--- src/rtl/compressor_sequencer.sv ---
//=============================================================================
// Module   : compressor_sequencer
// Purpose  : Loads ROWS row words, then streams them MSB first, one bit per
//            row per cycle, into an external shift-register harness that
//            feeds a combinational compressor. After SETTLE further cycles
//            the compressor output is captured and offered on a
//            valid/ready result port.
// Ports    : clk, rst        - clock, asynchronous active-high reset
//            ld_valid/ready  - row beat handshake, ld_data = row word
//            src_bit[ROWS]   - registered serial bits into the harness
//            dst_bus[OUT_W]  - compressor outputs from the harness
//            res_valid/ready - result handshake, res_data = captured result
//            busy            - high whenever the block is not in LOAD
//            job_count[16]   - saturating count of consumed results
//                              (present only with COMPSEQ_PERF_EN)
// Config   : define COMPSEQ_PERF_EN to add the job_count output.
// Revision : 1.0 - initial release
//=============================================================================
`default_nettype none

module compressor_sequencer #(
  parameter int ROWS   = 31,
  parameter int WIDTH  = 31,
  parameter int OUT_W  = 36,
  parameter int SETTLE = 2
) (
  input  logic             clk,
  input  logic             rst,
  input  logic             ld_valid,
  output logic             ld_ready,
  input  logic [WIDTH-1:0] ld_data,
  output logic [ROWS-1:0]  src_bit,
  input  logic [OUT_W-1:0] dst_bus,
  output logic             res_valid,
  input  logic             res_ready,
  output logic [OUT_W-1:0] res_data,
`ifdef COMPSEQ_PERF_EN
  output logic [15:0]      job_count,
`endif
  output logic             busy
);

  localparam int RW = (ROWS  > 1) ? $clog2(ROWS)  : 1;
  localparam int KW = (WIDTH > 1) ? $clog2(WIDTH) : 1;
  localparam int WW = 4;  // SETTLE is at most 15

  localparam logic [RW-1:0] R_LAST = RW'(ROWS - 1);
  localparam logic [KW-1:0] K_LAST = KW'(WIDTH - 1);
  localparam logic [KW-1:0] K_TOP  = KW'(WIDTH - 2);
  localparam logic [WW-1:0] W_LAST = WW'(SETTLE - 1);

  typedef enum logic [1:0] {
    LOAD  = 2'd0,
    SHIFT = 2'd1,
    WAIT  = 2'd2,
    DONE  = 2'd3
  } state_t;

  state_t            state, state_d;
  logic [RW-1:0]     r, r_d;
  logic [KW-1:0]     k, k_d;
  logic [WW-1:0]     w, w_d;
  logic [ROWS-1:0]   src_d;
  logic              res_valid_d;
  logic              capture;
  logic              ld_fire;
  logic [KW-1:0]     sel;

  // Row storage is never reset: every job rewrites all ROWS entries.
  logic [WIDTH-1:0]  row_mem [ROWS];

  assign ld_ready = (state == LOAD);
  assign busy     = (state != LOAD);
  assign ld_fire  = ld_valid && (state == LOAD);

  // src_bit is registered, so the bit for SHIFT cycle k+1 is selected while
  // in cycle k. Cycle 0's bit is chosen on the final load beat, when the last
  // row is still on ld_data rather than in storage.
  assign sel = K_TOP - k;

  always_ff @(posedge clk) begin
    if (ld_fire) begin
      row_mem[r] <= ld_data;
    end
  end

  always_comb begin
    state_d     = state;
    r_d         = r;
    k_d         = k;
    w_d         = w;
    src_d       = '0;
    res_valid_d = res_valid;
    capture     = 1'b0;

    case (state)
      LOAD: begin
        if (ld_valid) begin
          if (r == R_LAST) begin
            state_d = SHIFT;
            r_d     = '0;
            k_d     = '0;
            for (int i = 0; i < ROWS - 1; i++) begin
              src_d[i] = row_mem[i][WIDTH-1];
            end
            src_d[ROWS-1] = ld_data[WIDTH-1];
          end else begin
            r_d = r + 1'b1;
          end
        end
      end
      SHIFT: begin
        if (k == K_LAST) begin
          state_d = WAIT;
          k_d     = '0;
          w_d     = '0;
        end else begin
          k_d = k + 1'b1;
          for (int i = 0; i < ROWS; i++) begin
            src_d[i] = row_mem[i][sel];
          end
        end
      end
      WAIT: begin
        if (w == W_LAST) begin
          state_d     = DONE;
          capture     = 1'b1;
          res_valid_d = 1'b1;
        end else begin
          w_d = w + 1'b1;
        end
      end
      DONE: begin
        if (res_ready) begin
          state_d     = LOAD;
          res_valid_d = 1'b0;
        end
      end
      default: begin
        state_d = LOAD;
      end
    endcase
  end

  always_ff @(posedge clk or posedge rst) begin
    if (rst) begin
      state     <= LOAD;
      r         <= '0;
      k         <= '0;
      w         <= '0;
      src_bit   <= '0;
      res_valid <= 1'b0;
      res_data  <= '0;
    end else begin
      state     <= state_d;
      r         <= r_d;
      k         <= k_d;
      w         <= w_d;
      src_bit   <= src_d;
      res_valid <= res_valid_d;
      if (capture) begin
        res_data <= dst_bus;
      end
    end
  end

`ifdef COMPSEQ_PERF_EN
  always_ff @(posedge clk or posedge rst) begin
    if (rst) begin
      job_count <= '0;
    end else if (res_valid && res_ready && (job_count != 16'hFFFF)) begin
      job_count <= job_count + 16'd1;
    end
  end
`endif

endmodule

`default_nettype wire
--- config.mk ---
export PLATFORM = ihp-sg13g2
export DESIGN_NAME = compressor_sequencer
export DESIGN_NICKNAME = d
export VERILOG_FILES = /design/src/rtl/compressor_sequencer.sv
export SDC_FILE = /design/constraint.sdc
export NUM_CORES = 1
export LEC_CHECK = 0
export ABC_AREA = 1
export BUFFER_PORTS_ARGS = -buffer_cell sg13g2_buf_4
export CELL_PAD_IN_SITES_DETAIL_PLACEMENT = 1
export CELL_PAD_IN_SITES_GLOBAL_PLACEMENT = 2
export CORE_AREA = 20 20 487 490
export CTS_BUF_LIST = sg13g2_buf_8
export DETAILED_ROUTE_END_ITERATION = 7
export DIE_AREA = 0 0 507 510
export MAX_ROUTING_LAYER = Metal4
export PLACE_DENSITY = 0.9
export SYNTH_ARGS = -nofsm -noshare
export SYNTH_HDL_FRONTEND = slang
export SYNTH_SLANG_ARGS = --single-unit
--- constraint.sdc ---
create_clock -name clk -period 2.7 [get_ports clk]
set_clock_uncertainty 0.05 [all_clocks]
set_input_delay 0.54 -clock clk [delete_from_list [all_inputs] [get_ports clk]]
set_output_delay 0.54 -clock clk [all_outputs]
set_load 0.01 [all_outputs]
==> summary.txt, run 1 <==
Worst setup path
  • Worst Path Class, Setup: flop to flop
  • Critical path required time: ~3.0 ns
  • Flop-to-flop setup slack: between 0.4 and 0.5 ns
  • CP startpoint kind: flop
  • R2r startpoint: k[2]
  • Crit path launch: k[2]
  • Maximum fanout along the worst path: 8
  • Crit. End Element: flop
  • CP arrival: 2.60 ns

STA
  • Unrepaired setup endpoints after global routing: false
  • Final Setup Violations: 0
  • Setup TNS: 0 ns
  • Peak Freq: 436 MHz
  • Relative slew slack: 73.2%
  • Worst slew pin tran: 0.673 ns
  • Fin crit period: 2.29 ns
  • Period utilisation layout: 84.9%
  • Max-fanout violation count: 2
  • Final count of pins violating max slew: 0
  • Final worst slack: approximately 0.41 ns
  • Final hold slack: 0.181 ns
  • Final hold violations: 0

Pwr
  • P_leak: approximately 6.6 uW
  • Final Power: 52100 uW
  • Net Sw Frac: 28.4%
  • PwrDens: 485 mW/mm^2
  • Clock group share of total power: about 18%
  • Combinational power share: 28.2%
  • Flop pwr share: a little over half
  • Switching power: 14800 uW
  • Worst VDD drop: ~18000 uV
  • Int Pwr: 37300 uW

Clocking
  • Clock latency on the worst-skew pair: 0.48 ns
  • Cts hold-fix bufs: 0
  • CTS-repair resized insts: 0
  • CTS Buf Count: 180
  • Post-CTS setup buffers: 0
  • CTS root buf: buf_8
  • Clock-pin slew on the worst setup and hold paths: 0.03 ns
  • CTS Buffer Depth: 4
  • CTS H-tree lvls: 5
  • CTS tree: done
  • CTS sink count: roughly 1000

Floorplan
  • Initial Util: 43.0%
  • # IOs: roughly 140
  • Tap Count: 0
  • Rows: 123
  • Full die area: between 0.2 and 0.3 sq mm
  • Die H: about 510 um
  • Die width: 507 um
  • CORE AREA: around 0.22 sq mm

Logic synthesis
  • Gate Count Post-Synth: 5905
  • Post-synth top cells: nand2_1 (1499), dfrbpq_1 (1045), o21ai_1 (978), nand3_1 (386), nor2_1 (330)
  • Yosys top cell area share: 54.9%
  • Cell taking the most area after synthesis: dfrbpq_1
  • Unique masters post-synth: 31
  • Largest cells by area after synthesis: dfrbpq_1 (55%), nand2_1 (12%), o21ai_1 (9.5%)
  • Synth Cell Area: roughly 0.093 sq mm
  • Seq cells post-synth: approximately 1000
  • YS warnings: 1
  • Sequential share of the synthesized area: approximately 55%
  • Dominant synthesized flop cell: dfrbpq_1
  • Avg Inst Size Synth: around 16 sq um
  • Most frequent cell after synthesis: nand2_1

Drt
  • DR vias/cell: ~5.8
  • DRT antenna net count: 0
  • Wire length per cell after detailed routing: 32.1 um
  • Drt total wl: roughly 240 mm
  • Drt drc: 0
  • Violation count after the first detailed-route iteration: around 2200
  • DRT Pass-1 Iters: 5
  • Via count: 43500

Finish
  • Fillers: 15100
  • Nets: 7601
  • Multi-input gate area: approximately 0.034 sq mm
  • FF+latch area: 0.0512 sq mm
  • P&R area growth vs syn: 15.1%
  • Non-filler cells, final: 7536
  • Share of cells above drive strength 1: 7.81%

GRT
  • Number of global-route vias before repair: 45600
  • GR Util All Layers: 16.4%
  • Global-route wire length before repair: 355 mm
  • Largest net degree at the start of global routing: 17
  • Grt total ovfl: 0
  • Initial antenna violation count: 4

Worst hold path
  • Worst min-delay path startpoint: ld_data[8]
  • Min-delay worst type: input port to flop

Job
  • Max-cap viol count: 0

Placement
  • Post-Place Worst Slack: 0.279 ns
  • DP Wirelength: 185 mm
  • GP Congestion: 0.572
  • DP Cell Count: 7348
  • PortBufs: 140

Run status
  • Failing checks: fanout limit
  • Status: complete, but fails checks
[stage by stage]
step,utilization (%),area [sq um]
6_report,49.5,107000
5_1_grt,49.4,107000
3_3_place_gp,47.4,103000
3_5_place_dp,47.4,103000
4_1_cts,49.4,107000
2_1_floorplan,-,100000
[worst paths after layout]
path                                       end  cells past startpoint
worst max-delay path               src_bit[22]                     15
worst min register to register   row_mem[4][0]                      2
min in group asynchronous                 r[1]                      2
worst min-delay path            row_mem[30][8]                      3
max in group asynchronous           src_bit[5]                      5
worst max register to register     src_bit[22]                     15
[cells by family after synthesis]
kind of cell	synth area share, %
and+or+nand+nor	23.7
AOI/OAI and AO/OA	12.3
DFF	54.9
buffers and inverters	8.31
muxes	0.701
xor gates and xnor gates	0.0467
other	0.00779
[routing by layer]
| metal | GRT usage, % | routed length (um) |
|---|---|---|
| Metal5 | - | 0 |
| Metal4 | 0.0865 | 4770 |
| Metal3 | 19.5 | 109000 |
| Metal2 | 28.7 | 128000 |
[cells in the final DEF (no fill, tap or decap), drive strengths merged]
| cell type | count |
|---|---|
| nand3b | 16 |
| nand2 | 1557 |
| inv | 253 |
| o21ai | 978 |
| nor2b | 233 |
| nand3 | 386 |
| dfrbpq | 1045 |
| xnor2 | 2 |
| mux2 | 36 |
| buf | 1190 |
| nor4 | 1 |
| nor3 | 13 |
| a21o | 1 |
| a22oi | 3 |
| and2 | 1 |
| nor2 | 333 |
| a21oi | 281 |
| nand4 | 1 |
| nand2b | 241 |
| xor2 | 1 |
| antennanp | 3 |
| tiehi | 961 |
[flip-flops by register name, summed over array words and instances (netlist names)]
| register | flops |
|---|---|
| row_mem | 961 |
| res_data | 36 |
| src_bit | 31 |
| k | 5 |
| r | 5 |
| w | 4 |
| state | 2 |
| res_valid | 1 |
[power by group through the flow]
stage	clock network, uW	registers (uW)	logic [uW]
2_1_floorplan	0	27900	9410
3_3_place_gp	0	28300	14200
3_5_place_dp	0	28400	14600
4_1_cts	9160	28200	14700
5_1_grt	9750	28500	16400
6_report	9170	28200	14700
[critical path: stages (launching register included)]
cell      delay [ns]
dfrbpq_1        0.18
buf_1           0.24
buf_2           0.24
inv_1           0.25
buf_2           0.17
buf_2           0.16
buf_1           0.16
nor2_1          0.09
a21oi_1         0.11
nand2_1         0.06
nand2_1         0.05
nor2b_1         0.07
nor2_1          0.05
nor2b_1         0.16
nand2_1         0.09
nand2_1         0.04
[cell type report]
cell class                      instances  share of cell area (%)
Clock inverter                          2                  0.0118
Timing Repair Buffer                 1007                    8.48
Clock buffer                          183                    4.02
Antenna cell                            3                  0.0152
Tie cell                              961                    6.50
Sequential cell                      1045                    47.7
Inverter                              251                    1.29
Multi-Input combinational cell       4084                    31.9
Power figures use the tool's default switching activity.
==> run 2, diff against run 1 <==
Clock period 2.7 ns to 2.38 ns, I/O delays scaled along.
==> run 2 against run 1 <==
Against the previous run: the flow still finishes with violations (fanout limit); sequential share of layout area down 0.24 points; non-clock buffer count up 24; total power up 14%; global-route usage is 0.21 points higher; core utilization rose by 0.25 points; design area is 0.51% higher; clock-buffer cell count did not move; via count grew 0.52%; critical path depth is 2 lower; die area did not move.
==> summary.txt, run 2 (same netlist as run 1, synthesis figures left out) <==
Drt
  • DR vias/cell: 5.78 (was 5.77)
  • Drt total wl: 245 mm (was 242 mm)
  • Drt drc: 0 (unchanged)
  • Wire length per cell after detailed routing: 32.4 um (was 32.1 um)
  • DRT Pass-1 Iters: 5 (unchanged)
  • DRT antenna net count: 0 (unchanged)
  • Via count: 43700 (was 43500)
  • Violation count after the first detailed-route iteration: 2136 (was 2156)

STA
  • Final Setup Violations: 0 (unchanged)
  • Worst slew pin tran: 0.657 ns (was 0.673 ns)
  • Max-fanout violation count: 1 (was 2)
  • Final hold violations: 0 (unchanged)
  • Final count of pins violating max slew: 0 (unchanged)
  • Setup TNS: 0 ns (unchanged)
  • Final hold slack: 0.127 ns (was 0.181 ns)
  • Period utilisation layout: 90.4% (was 84.9%)
  • Relative slew slack: 73.8% (was 73.2%)
  • Fin crit period: 2.15 ns (was 2.29 ns)
  • Unrepaired setup endpoints after global routing: false (unchanged)
  • Peak Freq: 465 MHz (was 436 MHz)

Clocking
  • CTS root buf: buf_8 (unchanged)
  • CTS H-tree lvls: 5 (unchanged)
  • CTS Buffer Depth: 4 (unchanged)
  • Clock-pin slew on the worst setup and hold paths: 0.04 ns (was 0.03 ns)
  • Clock latency on the worst-skew pair: 0.47 ns (was 0.48 ns)
  • CTS sink count: 1045 (unchanged)
  • CTS tree: done (unchanged)
  • CTS Buf Count: 180 (unchanged)

Pwr
  • Flop pwr share: 53.9% (was 54.2%)
  • Int Pwr: 42500 uW (was 37300 uW)
  • Final Power: 59400 uW (was 52100 uW)
  • Worst VDD drop: 15300 uV (was 18500 uV)
  • Clock group share of total power: 17.5% (was 17.6%)
  • PwrDens: 551 mW/mm^2 (was 485 mW/mm^2)
  • P_leak: 6.57 uW (was 6.61 uW)
  • Net Sw Frac: 28.4% (about the same)
  • Combinational power share: 28.6% (was 28.2%)
  • Switching power: 16900 uW (was 14800 uW)

Worst setup path
  • Crit. End Element: flop (unchanged)
  • CP startpoint kind: flop (unchanged)
  • Slowest stage delay, CP: 0.26 ns (was 0.25 ns)
  • Slowest library cell on the worst path: nand2_1 (was inv_1)
  • Maximum fanout along the worst path: 8 (unchanged)
  • CP arrival: 2.45 ns (was 2.60 ns)
  • Crit path cell chain: buf_2 -> nand2_1 -> buf_1 -> buf_4 -> buf_4 -> buf_1 -> nor2b_1 -> a21oi_1 -> nand3_1 -> nand3_1 -> nand3_1 -> nand2_1 -> nand2_1 (was buf_1 -> buf_2 -> inv_1 -> buf_2 -> buf_2 -> buf_1 -> nor2_1 -> a21oi_1 -> nand2_1 -> nand2_1 -> nor2b_1 -> nor2_1 -> nor2b_1 -> nand2_1 -> nand2_1)
  • Worst Path Class, Setup: flop to flop (unchanged)
  • Critical path required time: 2.68 ns (was 3.00 ns)

Finish
  • Share of cells above drive strength 1: 8.34% (was 7.81%)
  • FF+latch area: 0.0512 sq mm (unchanged)
  • Multi-input gate area: 0.0343 sq mm (about the same)
  • Nets: 7625 (was 7601)
  • Most flops, register: row_mem (unchanged)
  • P&R area growth vs syn: 15.7% (was 15.1%)
  • Most common cell after layout, fill and taps aside: nand2_1 (unchanged)
  • ANT cells: 0 (was 3)
  • Fillers: 15200 (was 15100)
  • Max FFs per register: 961 (unchanged)
  • Largest registers: row_mem (961), res_data (36), src_bit (31) (unchanged)
  • Most frequent cells in the layout: nand2_1 (1499), dfrbpq_1 (1045), o21ai_1 (978) (unchanged)

GRT
  • Global Route Metal3 Usage: 19.6% (was 19.5%)
  • Global-route wire length before repair: 359 mm (was 355 mm)
  • Number of global-route vias before repair: 45700 (was 45600)
  • GRT busiest layer: Metal2 (unchanged)
  • Grt total ovfl: 0 (unchanged)
  • Largest net degree at the start of global routing: 17 (unchanged)
  • GR Util All Layers: 16.6% (was 16.4%)
  • Initial antenna violation count: 2 (was 4)
  • GRT Metal2 Usage: 29.3% (was 28.7%)
  • Metal4 Track Usage GR: 0.102% (was 0.0865%)

Floorplan
  • # IOs: 141 (unchanged)
  • Tap Count: 0 (unchanged)
  • Die H: 510 um (unchanged)
  • CORE AREA: 0.217 sq mm (unchanged)
  • Die width: 507 um (unchanged)
  • Full die area: 0.259 sq mm (unchanged)
  • Rows: 123 (unchanged)
  • Initial Util: 43.0% (unchanged)

Run status
  • Failing checks: fanout limit (unchanged)
  • Status: complete, but fails checks (unchanged)

Placement
  • PortBufs: 140 (unchanged)
  • GP Congestion: 0.577 (was 0.572)
  • DP Wirelength: 187 mm (was 185 mm)

Worst hold path
  • Min-delay worst type: input port to flop (unchanged)

Job
  • Max-cap viol count: 0 (unchanged)
-- run 2: worst max-delay path, delay by kind of cell, from the launching register on --
kind / cells / cell delay [ns]
compound gates: 1 / 0.08
buf+inv: 5 / 0.84
flops: 1 / 0.18
simple gates: 7 / 0.88
-- run 2: path summary, 6_finish.rpt --
kind | start | to | slack (ns) | cells past startpoint
max in group asynchronous | rst | src_bit[0] | 1.28 | 4
setup / recovery | k[1] | src_bit[22] | 0.23 | 13
setup reg to reg | k[1] | src_bit[22] | 0.23 | 13
hold reg to reg | row_mem[12][28] | row_mem[12][28] | 0.24 | 2
min in group asynchronous | rst | res_data[20] | 0.43 | 3
hold / removal | ld_data[16] | row_mem[30][16] | 0.13 | 3
-- run 2: what timing repair did --
| item | in CTS | in global routing |
|---|---|---|
| setup endpoints to repair | 0 | 1 |
| hold buffers | 0 | 0 |
| endpoints found under the hold margin | 0 | 0 |
| setup buffers | 0 | 0 |
| gates resized for setup | 0 | 1 |
-- run 2: cell type report --
type                    count  share of cell area (%)
clock buffers             183                    4.00
clock inverters             2                  0.0118
inverters                 251                    1.29
multi-input cells        4084                    31.8
repair buffers           1031                    8.96
tie cells                 961                    6.47
flip-flops and latches   1045                    47.5
-- run 2: per-stage QoR --
step	cells	utilization, %	worst slack (ns)	cell area [sq um]
floorplan	6865	-	0.191	100000
global placement	7371	47.7	0.228	103000
detailed placement	7372	47.7	0.170	103000
CTS	7557	49.7	0.153	108000
global route	7557	49.7	0.0582	108000
finish	7557	49.7	0.229	108000
-- run 2: power groups by stage --
stage,combinational (uW),sequential [uW],clock (uW)
after floorplan,10700,31700,0
after global placement,16400,32100,0
after detailed placement,16800,32300,0
after CTS,16900,32000,10400
after global routing,18900,32300,11100
final,17000,32000,10400
-- run 2: per-layer routing --
metal,part of all wire [%],wire [um]
Metal2,53,130000
Metal3,45,110000
Metal4,2.3,5620
Metal5,0,0
==> run 3, diff against run 2 <==
Settings changed: CORE_AREA 20 20 487 490 to 20 20 402 595, DIE_AREA 0 0 507 510 to 0 0 422 615.
==> run 3 against run 2 <==
Against the previous run: the run still ends with fanout limit unresolved; clock power about the same; die area increased by 0.37%; clock-buffer cell count increased by 1; worst setup slack improved by 0.11 ns; register-to-register slack improved by 0.11 ns; sequential power about the same; first-iteration DRC count increased by 6.8%; critical endpoint is now src_bit[28]; via count increased by 0.84%; largest power group unchanged.
==> summary.txt, run 3 (same netlist as run 1, synthesis figures left out) <==
Run status
  • Status: complete, but fails checks (unchanged)
  • Failing checks: fanout limit (unchanged)

Floorplan
  • # IOs: 141 (unchanged)
  • Initial Util: 42.8% (was 43.0%)
  • Die width: 422 um (was 507 um)
  • CORE AREA: 0.218 sq mm (was 0.217 sq mm)
  • Full die area: 0.260 sq mm (was 0.259 sq mm)
  • Rows: 151 (was 123)
  • Tap Count: 0 (unchanged)
  • Die H: 615 um (was 510 um)

Placement
  • PortBufs: 140 (unchanged)
  • DP Wirelength: 185 mm (was 187 mm)
  • DP Cell Count: 7352 (was 7372)
  • GP Congestion: 0.590 (was 0.577)

GRT
  • GR Util All Layers: 16.7% (was 16.6%)
  • Grt total ovfl: 0 (unchanged)
  • Global-route wire length before repair: 360 mm (was 359 mm)
  • Largest net degree at the start of global routing: 17 (unchanged)
  • Initial antenna violation count: 1 (was 2)
  • Number of global-route vias before repair: 45400 (was 45700)

Clocking
  • CTS sink count: 1045 (unchanged)
  • Clock-pin slew on the worst setup and hold paths: 0.04 ns (about the same)
  • Cts hold-fix bufs: 0 (unchanged)
  • CTS root buf: buf_8 (unchanged)
  • CTS Buf Count: 180 (unchanged)
  • CTS-repair resized insts: 0 (unchanged)
  • Post-CTS setup buffers: 0 (unchanged)
  • CTS H-tree lvls: 5 (unchanged)
  • CTS tree: done (unchanged)
  • CTS Buffer Depth: 4 (unchanged)
  • Clock latency on the worst-skew pair: 0.49 ns (was 0.47 ns)

Worst setup path
  • R2R depth: 12 (was 13)
  • Crit. End Element: flop (unchanged)
  • CP startpoint kind: flop (unchanged)
  • Worst Path Class, Setup: flop to flop (unchanged)
  • Maximum fanout along the worst path: 8 (unchanged)
  • CP arrival: 2.36 ns (was 2.45 ns)
  • Critical path required time: 2.70 ns (was 2.68 ns)

STA
  • Unrepaired setup endpoints after global routing: false (unchanged)
  • Fin crit period: 2.04 ns (was 2.15 ns)
  • Final hold violations: 0 (unchanged)
  • Peak Freq: 489 MHz (was 465 MHz)
  • Worst slew pin tran: 0.676 ns (was 0.657 ns)
  • Final count of pins violating max slew: 0 (unchanged)
  • Final Setup Violations: 0 (unchanged)
  • Max-fanout violation count: 1 (unchanged)
  • Relative slew slack: 73.0% (was 73.8%)
  • Period utilisation layout: 85.9% (was 90.4%)
  • Setup TNS: 0 ns (unchanged)

Finish
  • Most flops, register: row_mem (unchanged)
  • Largest registers: row_mem (961), res_data (36), src_bit (31) (unchanged)
  • ANT cells: 0 (unchanged)
  • Nets: 7605 (was 7625)
  • Non-filler cells, final: 7536 (was 7557)
  • Share of cells above drive strength 1: 8.00% (was 8.34%)
  • P&R area growth vs syn: 15.5% (was 15.7%)
  • Most common cell after layout, fill and taps aside: nand2_1 (unchanged)
  • Max FFs per register: 961 (unchanged)
  • Most frequent cells in the layout: nand2_1 (1499), dfrbpq_1 (1045), o21ai_1 (978) (unchanged)

Drt
  • DRT Pass-1 Iters: 5 (unchanged)
  • DR vias/cell: 5.85 (was 5.78)
  • Wire length per cell after detailed routing: 32.7 um (was 32.4 um)
  • Drt total wl: 246 mm (was 245 mm)
  • Drt drc: 0 (unchanged)
  • DRT antenna net count: 0 (unchanged)
  • Via count: 44100 (was 43700)
  • Violation count after the first detailed-route iteration: 2281 (was 2136)

Job
  • Max-cap viol count: 0 (unchanged)

Pwr
  • P_leak: 6.65 uW (was 6.57 uW)
  • PwrDens: 550 mW/mm^2 (was 551 mW/mm^2)
  • Worst VDD drop: 19700 uV (was 15300 uV)

Worst hold path
  • Hold path depth: 3 (unchanged)
  • Min-delay worst type: input port to flop (unchanged)
run 3: per-stage QoR:
stage                     hold slack (ns)  instance area [sq um]  total power (uW)  setup WS, ns  util, %
final                               0.120                 108000             59200         0.335     49.4
after global routing              0.00616                 108000             62100         0.186     49.4
after CTS                          0.0530                 108000             59200         0.321     49.4
after detailed placement            0.228                 103000             48900         0.205     47.4
after global placement              0.225                 103000             48300         0.309     47.4
after floorplan                     0.215                 100000             42400         0.191        -
run 3: critical path, stage by stage (launching register included):
cell      delay (ns)
dfrbpq_1        0.21
buf_2           0.18
buf_1           0.27
buf_1           0.30
buf_1           0.32
nand3_1         0.15
nand2_1         0.06
nand2_1         0.09
nor2b_1         0.09
nor2_1          0.06
nor2b_1         0.06
nand2_1         0.06
nand2_1         0.03
run 3: layout make-up:
cell class              instances  area, sq um
fillers                     15200       110000
flip-flops and latches       1045        51200
multi-input cells            4084        34300
repair buffers               1011         9460
tie cells                     961         6970
clock buffers                 184         4340
inverters                     251         1390
run 3: layer usage:
| metal | GRT usage (%) | vias up | wire [um] |
|---|---|---|---|
| Metal1 | - | 22200 | - |
| Metal4 | 0.442 | 0 | 8180 |
| Metal2 | 30.7 | 20900 | 135000 |
| Metal5 | - | - | 0 |
| Metal3 | 18.5 | 885 | 104000 |
run 3: final timing paths:
path                                     from             end  slack [ns]
worst max register to register           k[2]     src_bit[28]        0.34
worst min register to register  row_mem[0][9]   row_mem[0][9]        0.23
min in group asynchronous                 rst    res_data[27]        0.27
max in group asynchronous                 rst    res_data[19]        1.42
worst max-delay path                     k[2]     src_bit[28]        0.34
worst min-delay path               ld_data[9]  row_mem[30][9]        0.12
run 3: power breakdown:
group / total (uW) / switching (uW) / internal, uW
clock network: 10400 / 4720 / 5710
logic: 16700 / 10300 / 6390
registers: 32000 / 1730 / 30300
